<file path="src/rtl/pc_seq_pkg.sv">
// Shared types and encodings for the LegV8 PC sequencer: states, PS selects,
// branch opcode match values and condition codes.
package pc_seq_pkg;

   typedef enum logic [2:0] {
      ST_IDLE   = 3'd0,
      ST_FETCH  = 3'd1,
      ST_DECODE = 3'd2,
      ST_EXEC   = 3'd3,
      ST_UPDATE = 3'd4,
      ST_HALT   = 3'd5
   } state_t;

   typedef enum logic [2:0] {
      BR_NONE   = 3'd0,
      BR_UNCOND = 3'd1,
      BR_CBZ    = 3'd2,
      BR_CBNZ   = 3'd3,
      BR_COND   = 3'd4
   } br_class_t;

   localparam logic [1:0] PS_HOLD = 2'b00;
   localparam logic [1:0] PS_INC  = 2'b01;
   localparam logic [1:0] PS_REL  = 2'b10;
   localparam logic [1:0] PS_REL4 = 2'b11;

   localparam logic [5:0]  OP_B     = 6'b000101;
   localparam logic [5:0]  OP_BL    = 6'b100101;
   localparam logic [7:0]  OP_CBZ   = 8'b10110100;
   localparam logic [7:0]  OP_CBNZ  = 8'b10110101;
   localparam logic [7:0]  OP_BCOND = 8'b01010100;
   localparam logic [10:0] OP_HLT   = 11'h6A2;

   localparam logic [3:0] CC_EQ = 4'h0;
   localparam logic [3:0] CC_NE = 4'h1;
   localparam logic [3:0] CC_HS = 4'h2;
   localparam logic [3:0] CC_LO = 4'h3;
   localparam logic [3:0] CC_MI = 4'h4;
   localparam logic [3:0] CC_PL = 4'h5;
   localparam logic [3:0] CC_VS = 4'h6;
   localparam logic [3:0] CC_VC = 4'h7;
   localparam logic [3:0] CC_HI = 4'h8;
   localparam logic [3:0] CC_LS = 4'h9;
   localparam logic [3:0] CC_GE = 4'hA;
   localparam logic [3:0] CC_LT = 4'hB;
   localparam logic [3:0] CC_GT = 4'hC;
   localparam logic [3:0] CC_LE = 4'hD;
   localparam logic [3:0] CC_AL = 4'hE;
   localparam logic [3:0] CC_NV = 4'hF;

   // B/BL are matched on 6 opcode bits, the compare/conditional forms on 8.
   function automatic br_class_t decode_class(input logic [31:0] ir);
      br_class_t cls;
      if ((ir[31:26] == OP_B) || (ir[31:26] == OP_BL)) begin
         cls = BR_UNCOND;
      end else if (ir[31:24] == OP_CBZ) begin
         cls = BR_CBZ;
      end else if (ir[31:24] == OP_CBNZ) begin
         cls = BR_CBNZ;
      end else if (ir[31:24] == OP_BCOND) begin
         cls = BR_COND;
      end else begin
         cls = BR_NONE;
      end
      return cls;
   endfunction

endpackage

</file>
<file path="src/rtl/pc_sequencer_branch_cond_eval.sv">
// Evaluates a LegV8 4-bit condition code against {N,Z,C,V} status flags.
module branch_cond_eval
   import pc_seq_pkg::*;
(
   input  logic [3:0] cond,
   input  logic [3:0] flags,
   output logic       taken
);

   logic n, z, c, v;

   assign n = flags[3];
   assign z = flags[2];
   assign c = flags[1];
   assign v = flags[0];

   always_comb begin
      taken = 1'b0;
      case (cond)
         CC_EQ:   taken = z;
         CC_NE:   taken = !z;
         CC_HS:   taken = c;
         CC_LO:   taken = !c;
         CC_MI:   taken = n;
         CC_PL:   taken = !n;
         CC_VS:   taken = v;
         CC_VC:   taken = !v;
         CC_HI:   taken = c & !z;
         CC_LS:   taken = !(c & !z);
         CC_GE:   taken = (n == v);
         CC_LT:   taken = (n != v);
         CC_GT:   taken = !z & (n == v);
         CC_LE:   taken = !(!z & (n == v));
         CC_AL:   taken = 1'b1;
         CC_NV:   taken = 1'b1;
         default: taken = 1'b0;
      endcase
   end

endmodule

</file>
<file path="src/rtl/pc_sequencer.sv">
// Fetch/decode/execute/update controller that drives the ProgramCounter
// select and offset, committing exactly one PC update per instruction.
module pc_sequencer
   import pc_seq_pkg::*;
#(
   parameter int          PC_WIDTH    = 64,
   parameter int          INSTR_WIDTH = 32,
   parameter logic [10:0] HALT_OPCODE = OP_HLT
) (
   input  logic                   clock,
   input  logic                   reset,
   input  logic                   run,
   output logic                   imem_req,
   input  logic                   imem_ack,
   input  logic [INSTR_WIDTH-1:0] instr,
   input  logic                   exec_done,
   input  logic                   rt_zero,
   input  logic [3:0]             flags,
   output logic [INSTR_WIDTH-1:0] ir,
   output logic [1:0]             PS,
   output logic [PC_WIDTH-1:0]    pc_in,
   output logic                   halt
);

   localparam logic [PC_WIDTH-1:0] ONE = {{(PC_WIDTH-1){1'b0}}, 1'b1};

   state_t                state;
   br_class_t             br_class;
   logic                  cond_taken;
   logic                  taken;
   logic [PC_WIDTH-1:0]   offset;

   branch_cond_eval u_cond (
      .cond  (ir[3:0]),
      .flags (flags),
      .taken (cond_taken)
   );

   // The PC block adds 4 before scaling `in`, so subtract one word from imm.
   always_comb begin
      offset = {PC_WIDTH{1'b0}};
      if ((ir[31:26] == OP_B) || (ir[31:26] == OP_BL)) begin
         offset = {{(PC_WIDTH-26){ir[25]}}, ir[25:0]} - ONE;
      end else begin
         offset = {{(PC_WIDTH-19){ir[23]}}, ir[23:5]} - ONE;
      end
   end

   always_comb begin
      taken = 1'b0;
      case (br_class)
         BR_UNCOND: taken = 1'b1;
         BR_CBZ:    taken = rt_zero;
         BR_CBNZ:   taken = !rt_zero;
         BR_COND:   taken = cond_taken;
         BR_NONE:   taken = 1'b0;
         default:   taken = 1'b0;
      endcase
   end

   // Main sequencer: all outputs are registered and follow the state.
   always_ff @(posedge clock or posedge reset) begin
      if (reset) begin
         state    <= ST_IDLE;
         br_class <= BR_NONE;
         imem_req <= 1'b0;
         ir       <= {INSTR_WIDTH{1'b0}};
         PS       <= PS_HOLD;
         pc_in    <= {PC_WIDTH{1'b0}};
         halt     <= 1'b0;
      end else begin
         PS <= PS_HOLD;
         case (state)
            ST_IDLE: begin
               if (run) begin
                  state    <= ST_FETCH;
                  imem_req <= 1'b1;
               end
            end
            ST_FETCH: begin
               if (imem_ack) begin
                  ir       <= instr;
                  imem_req <= 1'b0;
                  state    <= ST_DECODE;
               end
            end
            ST_DECODE: begin
               if (ir[31:21] == HALT_OPCODE) begin
                  state <= ST_HALT;
                  halt  <= 1'b1;
               end else begin
                  br_class <= decode_class(ir);
                  pc_in    <= offset;
                  state    <= ST_EXEC;
               end
            end
            ST_EXEC: begin
               if (exec_done) begin
                  PS    <= taken ? PS_REL4 : PS_INC;
                  state <= ST_UPDATE;
               end
            end
            ST_UPDATE: begin
               if (run) begin
                  state    <= ST_FETCH;
                  imem_req <= 1'b1;
               end else begin
                  state <= ST_IDLE;
               end
            end
            ST_HALT: begin
               halt     <= 1'b1;
               imem_req <= 1'b0;
            end
            default: begin
               state    <= ST_IDLE;
               imem_req <= 1'b0;
            end
         endcase
      end
   end

endmodule

</file>
<file path="config.mk">
export PLATFORM = asap7
export DESIGN_NAME = pc_sequencer
export DESIGN_NICKNAME = d
export VERILOG_FILES = /design/src/rtl/pc_seq_pkg.sv /design/src/rtl/pc_sequencer_branch_cond_eval.sv /design/src/rtl/pc_sequencer.sv
export SDC_FILE = /design/constraint.sdc
export NUM_CORES = 1
export LEC_CHECK = 0
export ABC_AREA = 1
export BUFFER_PORTS_ARGS = -buffer_cell BUFx4_ASAP7_75t_R
export CAP_MARGIN = 5
export CORE_ASPECT_RATIO = 0.5
export CORE_MARGIN = 0.75
export CORE_UTILIZATION = 40
export CORNER = TC
export DETAILED_ROUTE_END_ITERATION = 10
export GPL_ROUTABILITY_DRIVEN = 0
export HOLD_SLACK_MARGIN = 5.0
export PLACE_DENSITY_LB_ADDON = 0.2
export SETUP_SLACK_MARGIN = 50.0
export SYNTH_ARGS = -nofsm -noshare
export SYNTH_HDL_FRONTEND = slang
export SYNTH_HIERARCHICAL = 1
export SYNTH_MINIMUM_KEEP_SIZE = 0
export SYNTH_SLANG_ARGS = --single-unit
</file>
<file path="constraint.sdc">
# times in ps, capacitances in fF
create_clock -name clock -period 415 [get_ports clock]
set_input_delay 83 -clock clock [delete_from_list [all_inputs] [get_ports clock]]
set_output_delay 83 -clock clock [all_outputs]
set_load 5 [all_outputs]
</file>
After elaboration in Yosys (flattened, before gate mapping)
Index checks and enable logic that the tools add are counted.
- register bits after elaboration: 106
- input port bits: 42
- output and inout port bits: 100
- logic and storage cells: 91
- $add $sub $neg: 2
- eq/ne operators: 37
- muxes and demuxes: 21
- bitwise operators: 5
- reduce and logical (&&, ||, !) cells: 19
- operators by type and width (cell ; number):
    $mux 64 ; 1
    $eq 4x4->1 const B ; 8
    $sub 26x2->27 const B ; 1
    $mux 3 ; 8
    $sub 19x2->20 const B ; 1
    $pmux 3 s6 ; 1
    $eq 4x3->1 const B ; 4
    $eq 8x8->1 const B ; 2
    $pmux 1 s15 ; 1
    $eq 3x2->1 const B ; 4
    $eq 11x11->1 const B ; 1
    $eq 3x3->1 const B ; 3
    $eq 4x2->1 const B ; 2
    $eq 8x7->1 const B ; 1
    $ne 2x2->1 const B ; 4
    $logic_not 1->1 ; 7
    $eq 3x1->1 const B ; 2
    $eq 6x3->1 const B ; 1
    $eq 6x6->1 const B ; 1
    $mux 2 ; 3
    $reduce_and 2->1 ; 3
    $reduce_or 2->1 ; 3
    $eq 4x1->1 const B ; 1
    $logic_not 4->1 ; 1
    14 further kinds ; 20

Logic depth before layout (Yosys ltp)
Gate-level depths: netlist (run 1).
- word-level depth: 8
- gate-level depth with buffers: 11

By module
Netlist (run 1), hierarchy kept.
- modules (own cells, without submodules) (module ; instances ; cells each ; area each (sq um) ; seq. area each (sq um)):
    pc_sequencer ; 1 ; 565 ; 69.036 ; 26.157
    branch_cond_eval ; 1 ; 46 ; 5.278 ; 0.000

Worst setup path after synthesis (run 1)
Ideal clock, no wire load.
- path type: register to output
- from: register pc_in[62] (netlist name)
- to: output port pc_in[27]
- data arrival time: 226.8 ps
- required time: 332.0 ps
- path slack: 105.2 ps
- cell stages (with the launch flop): 3
- buffers on the path: 1
- cell sequence: DFFASRHQNx1 > INVx1 > BUFx2
- RTL lines (element ; RTL line ; text):
    end: declaration ; pc_sequencer.sv:21 ; output logic [PC_WIDTH-1:0] pc_in,

Worst setup path in the final report (run 1)
- from: register ir[1]
- to: output port ir[1]
- RTL lines (element ; RTL line ; text):
    start: declaration ; pc_sequencer.sv:19 ; output logic [INSTR_WIDTH-1:0] ir,
    start signal: assignment ; pc_sequencer.sv:67 ; ir <= {INSTR_WIDTH{1'b0}};
    start signal: assignment ; pc_sequencer.sv:82 ; ir <= instr;
No word-level cell between the ends.

==> summary.txt, run 1 <==
Status
  • Outcome: finished clean

Finish
  • Diode count: 0
  • Share of post-route cells with drive strength above 1: 0.2870
  • FF/Latch Area: 26.16 µm²
  • Commonest non-fill, non-tap cells in the layout: BUFx4 (150), INVx1 (81), NAND2x1 (70)
  • Fillers: 1019
  • Area Growth Syn to Fin: 22.62%
  • Commonest non-fill, non-tap cell in the layout: BUFx4
  • Multi-input logic area: 38.24 µm²
  • Final Cell Area: 91.13 µm²
  • Nets: 814

STA
  • Period utilization: 0.8501
  • Slew headroom: 0.5067
  • RSZ-0062 raised after global routing: false
  • Post-Route Hold Slack: 47.52 ps
  • Final Max Tran Viols: 0
  • Max Freq: 2835 MHz
  • Worst slew pin tran: 157.8 ps
  • Final TNS setup: 0 ps
  • Setup Viol. Count Final: 0
  • Min Tclk post-route: 352.8 ps
  • Clock skew: 4.543 ps
  • Fin. Hold Viols: 0

Route
  • DRC violation count after routing: 0
  • Drt wl/cell: 1.996 µm
  • Via count: 5653
  • Post-Route WL: 1691 µm
  • Post-route ant nets: 0
  • First DRT Iteration DRCs: 113
  • Via density: 6.674
  • Initial DRT Pass Iterations: 3

Clock network
  • Max Buffers Root-to-Sink: 2
  • Root Buffer: BUFx4
  • Post-CTS Setup Inserts: 0
  • Number of buffers inserted by hold repair at cts: 0
  • Reg clk slew, reported paths: 22 ps
  • Num CTS Buffers: 9
  • Post-CTS sizing: 0
  • Sink Count: 69
  • Clock tree from TritonCTS: done
  • Worst skew pair latency: 64 ps
  • Htree depth: 3

Setup path
  • R2r startpoint: ir[6]$_DFFE_PP0P_
  • Worst setup EP type: output port
  • CP delay by family, top: buffers and inverters
  • Worst setup SP type: flip-flop
  • WP data arrival: 270 ps
  • CP max FO: 9
  • Reg2Reg Setup Slack: 83 ps
  • CP required: 332 ps
  • Crit-path slowest cell: INVx1
  • Worst-path cell chain: INVx1 > BUFx4
  • Critical path buffer and inverter count: 2
  • FF-to-FF End: pc_in[24]$_DFFE_PP0P_
  • Crit Path Class: flip-flop to output port
  • Reg2Reg Depth: 8
  • CP max stage delay: 73 ps

Yosys
  • Netlist cell types: 33
  • Sequential area share after synthesis: 0.3520
  • Async set or reset register ratio after synthesis: 1.000
  • Synthesized area per cell: 0.1216 µm²
  • Top_reg_cell synth: DFFASRHQNx1
  • Seq cells post-synth: 69
  • Synthesized instance count: 611
  • Synthesized cell area: 74.31 µm²
  • Yosys warning count: 33

Floorplan
  • Die Y: 11.14 µm
  • Row Count: 35
  • Top-level I/O count: 142
  • Die Wd: 20.78 µm
  • Initial Utilization: 0.4091
  • Core box area: 181.7 µm²
  • DIE AREA: 231.4 µm²

Power
  • Pwr dens: 3150 mW/mm²
  • Lkg Pwr: 0.09264 µW
  • Worst vdd rail ir drop: 1058 µV

Global routing
  • Gr usage total: 0.09084
  • Vias in the first global route: 5300
  • Total grt overflow: 0
  • Largest net degree at the start of global routing: 39
  • First-pass GRT wire length: 2660 µm

Worst hold path
  • Min-Delay Endpoint: PS[0]$_DFF_PP0_
  • WHS Path Cells: 2
  • Hold wc startpoint: exec_done
  • Worst hold path class: input port to flip-flop

Placed design
  • Post-DP HPWL: 1339 µm
  • Cell Area, Placed: 89.17 µm²
  • # port buffers: 141

Job
  • Max_cap viols: 0
[how the worst max path moves through the flow]
stage / start / end / cells after the start
after floorplan: pc_in[62]$_DFFE_PP0P_ / pc_in[27] / 2
after global placement: ir[24]$_DFFE_PP0P_ / pc_in[9]$_DFFE_PP0P_ / 9
after detailed placement: ir[24]$_DFFE_PP0P_ / pc_in[9]$_DFFE_PP0P_ / 9
after CTS: ir[1]$_DFFE_PP0P_ / ir[1] / 2
after global routing: ir[1]$_DFFE_PP0P_ / ir[1] / 2
final: ir[1]$_DFFE_PP0P_ / ir[1] / 2
[cell usage after synthesis (9+ instances only)]
| master | number | area share |
|---|---|---|
| INVx1 | 82 | 0.048 |
| NAND2x1 | 70 | 0.082 |
| DFFASRHQNx1 | 69 | 0.35 |
| NOR2x1 | 68 | 0.080 |
| BUFx2 | 57 | 0.056 |
| AO21x1 | 56 | 0.066 |
| AND3x1 | 42 | 0.049 |
| OAI21x1 | 37 | 0.058 |
| AOI21x1 | 33 | 0.052 |
| OA21x2 | 12 | 0.016 |
| AND2x2 | 10 | 0.012 |
| OR3x1 | 9 | 0.011 |
| XOR2x2 | 9 | 0.019 |
[power breakdown]
part | total (µW) | switching, µW | internal [µW]
clock | 152 | 71.3 | 80.9
sequential | 107 | 0 | 107
combinational | 27.4 | 15.4 | 11.9
total | 287 | 86.8 | 200
[registers in the layout (all words and copies together), names as in the netlist]
| signal | count |
|---|---|
| imem_req | 1 |
| pc_in | 27 |
| ir | 32 |
| halt | 1 |
| PS | 2 |
| br_class | 3 |
| state | 3 |
[layout make-up]
| type | instances | area share |
|---|---|---|
| inverters | 94 | 0.04976 |
| well taps | 70 | 0.02240 |
| flip-flops and latches | 69 | 0.2870 |
| multi-input cells | 381 | 0.4197 |
| clock inverters | 2 | 0.001760 |
| clock buffers | 14 | 0.01968 |
| repair buffers | 148 | 0.1666 |
| tie cells | 69 | 0.03312 |
[metrics by stage]
| step | cells | utilization | power [µW] | setup slack (ps) |
|---|---|---|---|---|
| floorplan | 679 | - | 125.3 | 105.2 |
| global placement | 831 | 0.4909 | 138.3 | 85.21 |
| detailed placement | 831 | 0.4909 | 138.4 | 83.04 |
| CTS | 847 | 0.5016 | 288.4 | 61.47 |
| global route | 847 | 0.5016 | 295.7 | 53.81 |
| finish | 847 | 0.5016 | 287.1 | 62.21 |
[logic make-up after synthesis]
family                    share of synthesized area
AOI/OAI and AO/OA                            0.2131
and+or+nand+nor                              0.2757
DFF                                          0.3520
other                                     0.0005886
buffers and inverters                        0.1328
xor gates and xnor gates                    0.02590
[metal layers]
layer | wire (µm) | vias up | track usage
M1 | - | 2154 | -
M2 | 684 | 3059 | 0.2194
M3 | 781 | 362 | 0.1744
M4 | 178 | 78 | 0.03281
M5 | 46 | 0 | 0.01675
M6 | 0 | 0 | 0
M7 | 0 | - | 0
Note: power is estimated with default switching activity, not from simulation.
==> run 2, diff against run 1 <==
--- a/config.mk
+++ b/config.mk
@@ -9,7 +9,6 @@
 export BUFFER_PORTS_ARGS = -buffer_cell BUFx4_ASAP7_75t_R
 export CAP_MARGIN = 5
 export CORE_ASPECT_RATIO = 0.5
-export CORE_MARGIN = 0.75
 export CORE_UTILIZATION = 40
 export CORNER = TC
 export DETAILED_ROUTE_END_ITERATION = 10
==> summary.txt, run 2 (synthesized netlist as in run 1, its figures left out) <==
Status
  • Outcome: finished clean

STA
  • RSZ-0062 raised after global routing: false
  • Worst slew pin tran: 165.1 ps (+7.306 ps)
  • Slew headroom: 0.4839 (-0.02283)
  • Final TNS setup: 0 ps (unchanged)
  • Fin. Hold Viols: 0 (unchanged)
  • Max Freq: 2874 MHz (+1.4%)
  • Min Tclk post-route: 347.9 ps (-4.843 ps)
  • Period utilization: 0.8384 (-0.01167)
  • Clock skew: 4.957 ps (+0.4143 ps)
  • Worst setup margin: 67.06 ps (+4.843 ps)
  • Final Max Tran Viols: 0 (unchanged)
  • Setup Viol. Count Final: 0 (unchanged)

Floorplan
  • Core box area: 181.7 µm² (unchanged)
  • Top-level I/O count: 142 (unchanged)
  • Initial Utilization: 0.4091 (unchanged)
  • DIE AREA: 247.6 µm² (+7.0%)
  • Die Wd: 21.28 µm (+2.4%)
  • Row Count: 35 (unchanged)
  • Die Y: 11.64 µm (+4.5%)

Setup path
  • CP max FO: 34 (+25)
  • Crit Path Class: flip-flop to flip-flop
  • Critical Path Start: ir[21]$_DFFE_PP0P_
  • WP data arrival: 393 ps (+123 ps)
  • Worst setup EP type: flip-flop
  • Crit-path slowest cell: DFFASRHQNx1
  • CP required: 460 ps (+128 ps)
  • Reg2Reg Depth: 9 (+1)
  • CP max stage delay: 95 ps (+22 ps)
  • Critical path buffer and inverter count: 2 (unchanged)
  • Crit path top cell by count: NAND2x1
  • Worst path depth: 9 (+7)
  • R2r startpoint: ir[21]$_DFFE_PP0P_
  • Worst-path cell chain: INVx5 > NOR2x2 > NAND2x1 > NOR2x1 > AOI21x1 > BUFx6f > AND2x2 > AOI22x1 > NAND2x1
  • Worst setup SP type: flip-flop
  • CP delay by family, top: simple AND/OR/NAND/NOR gates

Global routing
  • First-pass GRT wire length: 2736 µm (+2.9%)
  • Total grt overflow: 0 (unchanged)
  • Gr usage total: 0.08644 (-0.004401)
  • Largest net degree at the start of global routing: 39 (unchanged)
  • Vias in the first global route: 5294 (-0.11%)

Job
  • Max_cap viols: 0 (unchanged)

Power
  • Combinational power share: 0.098 (+0.003)
  • P_sw: 86.49 µW (-0.30%)
  • Pwr dens: 3069 mW/mm² (-2.6%)
  • Internal power: 193.0 µW (-3.6%)
  • Worst vdd rail ir drop: 1058 µV (about the same)
  • Lkg Pwr: 0.09270 µW (about the same)
  • Pwr Total: 279.6 µW (-2.6%)
  • Clock share of power: 0.518 (-0.013)
  • Part of the power in registers: 0.384 (+0.010)
  • Switching share of total power: 0.3094 (+0.007148)

Clock network
  • Clock tree from TritonCTS: done
  • Worst skew pair latency: 64 ps (about the same)
  • Max Buffers Root-to-Sink: 2 (unchanged)
  • Sink Count: 69 (unchanged)
  • Post-CTS Setup Inserts: 0 (unchanged)
  • Num CTS Buffers: 9 (unchanged)
  • Htree depth: 3 (unchanged)
  • Reg clk slew, reported paths: 24 ps (about the same)
  • Root Buffer: BUFx4

Route
  • Via density: 6.646 (-0.42%)
  • Initial DRT Pass Iterations: 4 (+1)
  • DRC violation count after routing: 0 (unchanged)
  • Post-Route WL: 1718 µm (+1.6%)
  • Post-route ant nets: 0 (unchanged)
  • Via count: 5636 (-0.30%)
  • First DRT Iteration DRCs: 150 (+33%)
  • Drt wl/cell: 2.026 µm (+1.5%)

Finish
  • Largest regs: ir (32), pc_in (27)
  • Area Growth Syn to Fin: 22.56% (about the same)
  • Top reg by flops: ir
  • Share of post-route cells with drive strength above 1: 0.2892 (+0.002202)
  • Nets: 815 (+0.12%)
  • Diode count: 0 (unchanged)
  • Max reg flops: 32 (unchanged)
  • Commonest non-fill, non-tap cells in the layout: BUFx4 (150), INVx1 (80), NAND2x1 (70)
  • Commonest non-fill, non-tap cell in the layout: BUFx4

Worst hold path
  • Hold wc startpoint: exec_done
  • WHS Path Cells: 2 (unchanged)
  • Worst hold path class: input port to flip-flop

Placed design
  • # port buffers: 141 (unchanged)
  • Post-DP HPWL: 1388 µm (+3.6%)
  • Post-place setup slack: 73.06 ps (-9.978 ps)
==> run 2: cell count changes in the layout (fill, tap and decap cells not counted) <==
cell,previous run,this run
BUFx8,5,1
BUFx10,0,2
BUFx2,0,2
BUFx3,4,5
INVx1,81,80
INVx2,9,10
==> run 2: what timing repair did <==
item,4_1_cts,5_1_grt
gates resized for setup,0,1
hold buffers,0,0
setup endpoints to repair,0,1
hold endpoints to repair,0,0
==> run 2: path summary, 6_finish.rpt <==
| kind | endpoint | slack [ps] |
|---|---|---|
| worst max register to register | pc_in[9]$_DFFE_PP0P_ | 67 |
| max in group asynchronous | ir[6]$_DFFE_PP0P_ | 251 |
| worst max-delay path | pc_in[9]$_DFFE_PP0P_ | 67 |
| min in group asynchronous | pc_in[11]$_DFFE_PP0P_ | 59 |
| worst min-delay path | PS[0]$_DFF_PP0_ | 45 |
| worst min register to register | pc_in[3]$_DFFE_PP0P_ | 55 |
==> run 2: routing by layer <==
layer	wire length, µm	global-route usage
M3	809	0.1700
M7	0	0
M2	669	0.2001
M6	0	0
M5	76	0.02203
M4	162	0.03015
==> run 2: per-stage QoR <==
step	utilization	instance area (µm²)	std cells	hold slack (ps)
after floorplan	-	77.29	679	54.84
after global placement	0.4913	89.26	832	56.72
after detailed placement	0.4913	89.26	832	56.46
after CTS	0.5013	91.07	848	43.56
after global routing	0.5014	91.08	848	41.45
final	0.5014	91.08	848	44.93
==> run 2: cell type report <==
| type | count | area (µm²) |
|---|---|---|
| fill | 994 | 90.59 |
| multi-input combinational | 381 | 38.24 |
| tie | 69 | 3.018 |
| sequential | 69 | 26.16 |
| clock buffer | 14 | 1.648 |
| inverter | 94 | 4.549 |
| timing repair buffer | 149 | 15.27 |
| tap | 70 | 2.041 |
| clock inverter | 2 | 0.1604 |
==> run 2: worst reg2reg max path: stages, from the launching register on <==
cell and delay, ps:
DFFASRHQNx1 95, INVx5 26, NOR2x2 17, NAND2x1 27
NOR2x1 23, AOI21x1 26, BUFx6f 43, AND2x2 46
AOI22x1 11, NAND2x1 15
==> run 2: power groups by stage <==
| stage | Clock [µW] | Sequential [µW] | Combinational [µW] |
|---|---|---|---|
| 4_1_cts | 147 | 107 | 27.5 |
| 3_5_place_dp | 0 | 111 | 27.5 |
| 5_1_grt | 154 | 107 | 29.3 |
| 3_3_place_gp | 0 | 111 | 27.2 |
| 6_report | 145 | 107 | 27.5 |
| 2_1_floorplan | 0 | 111 | 14.3 |
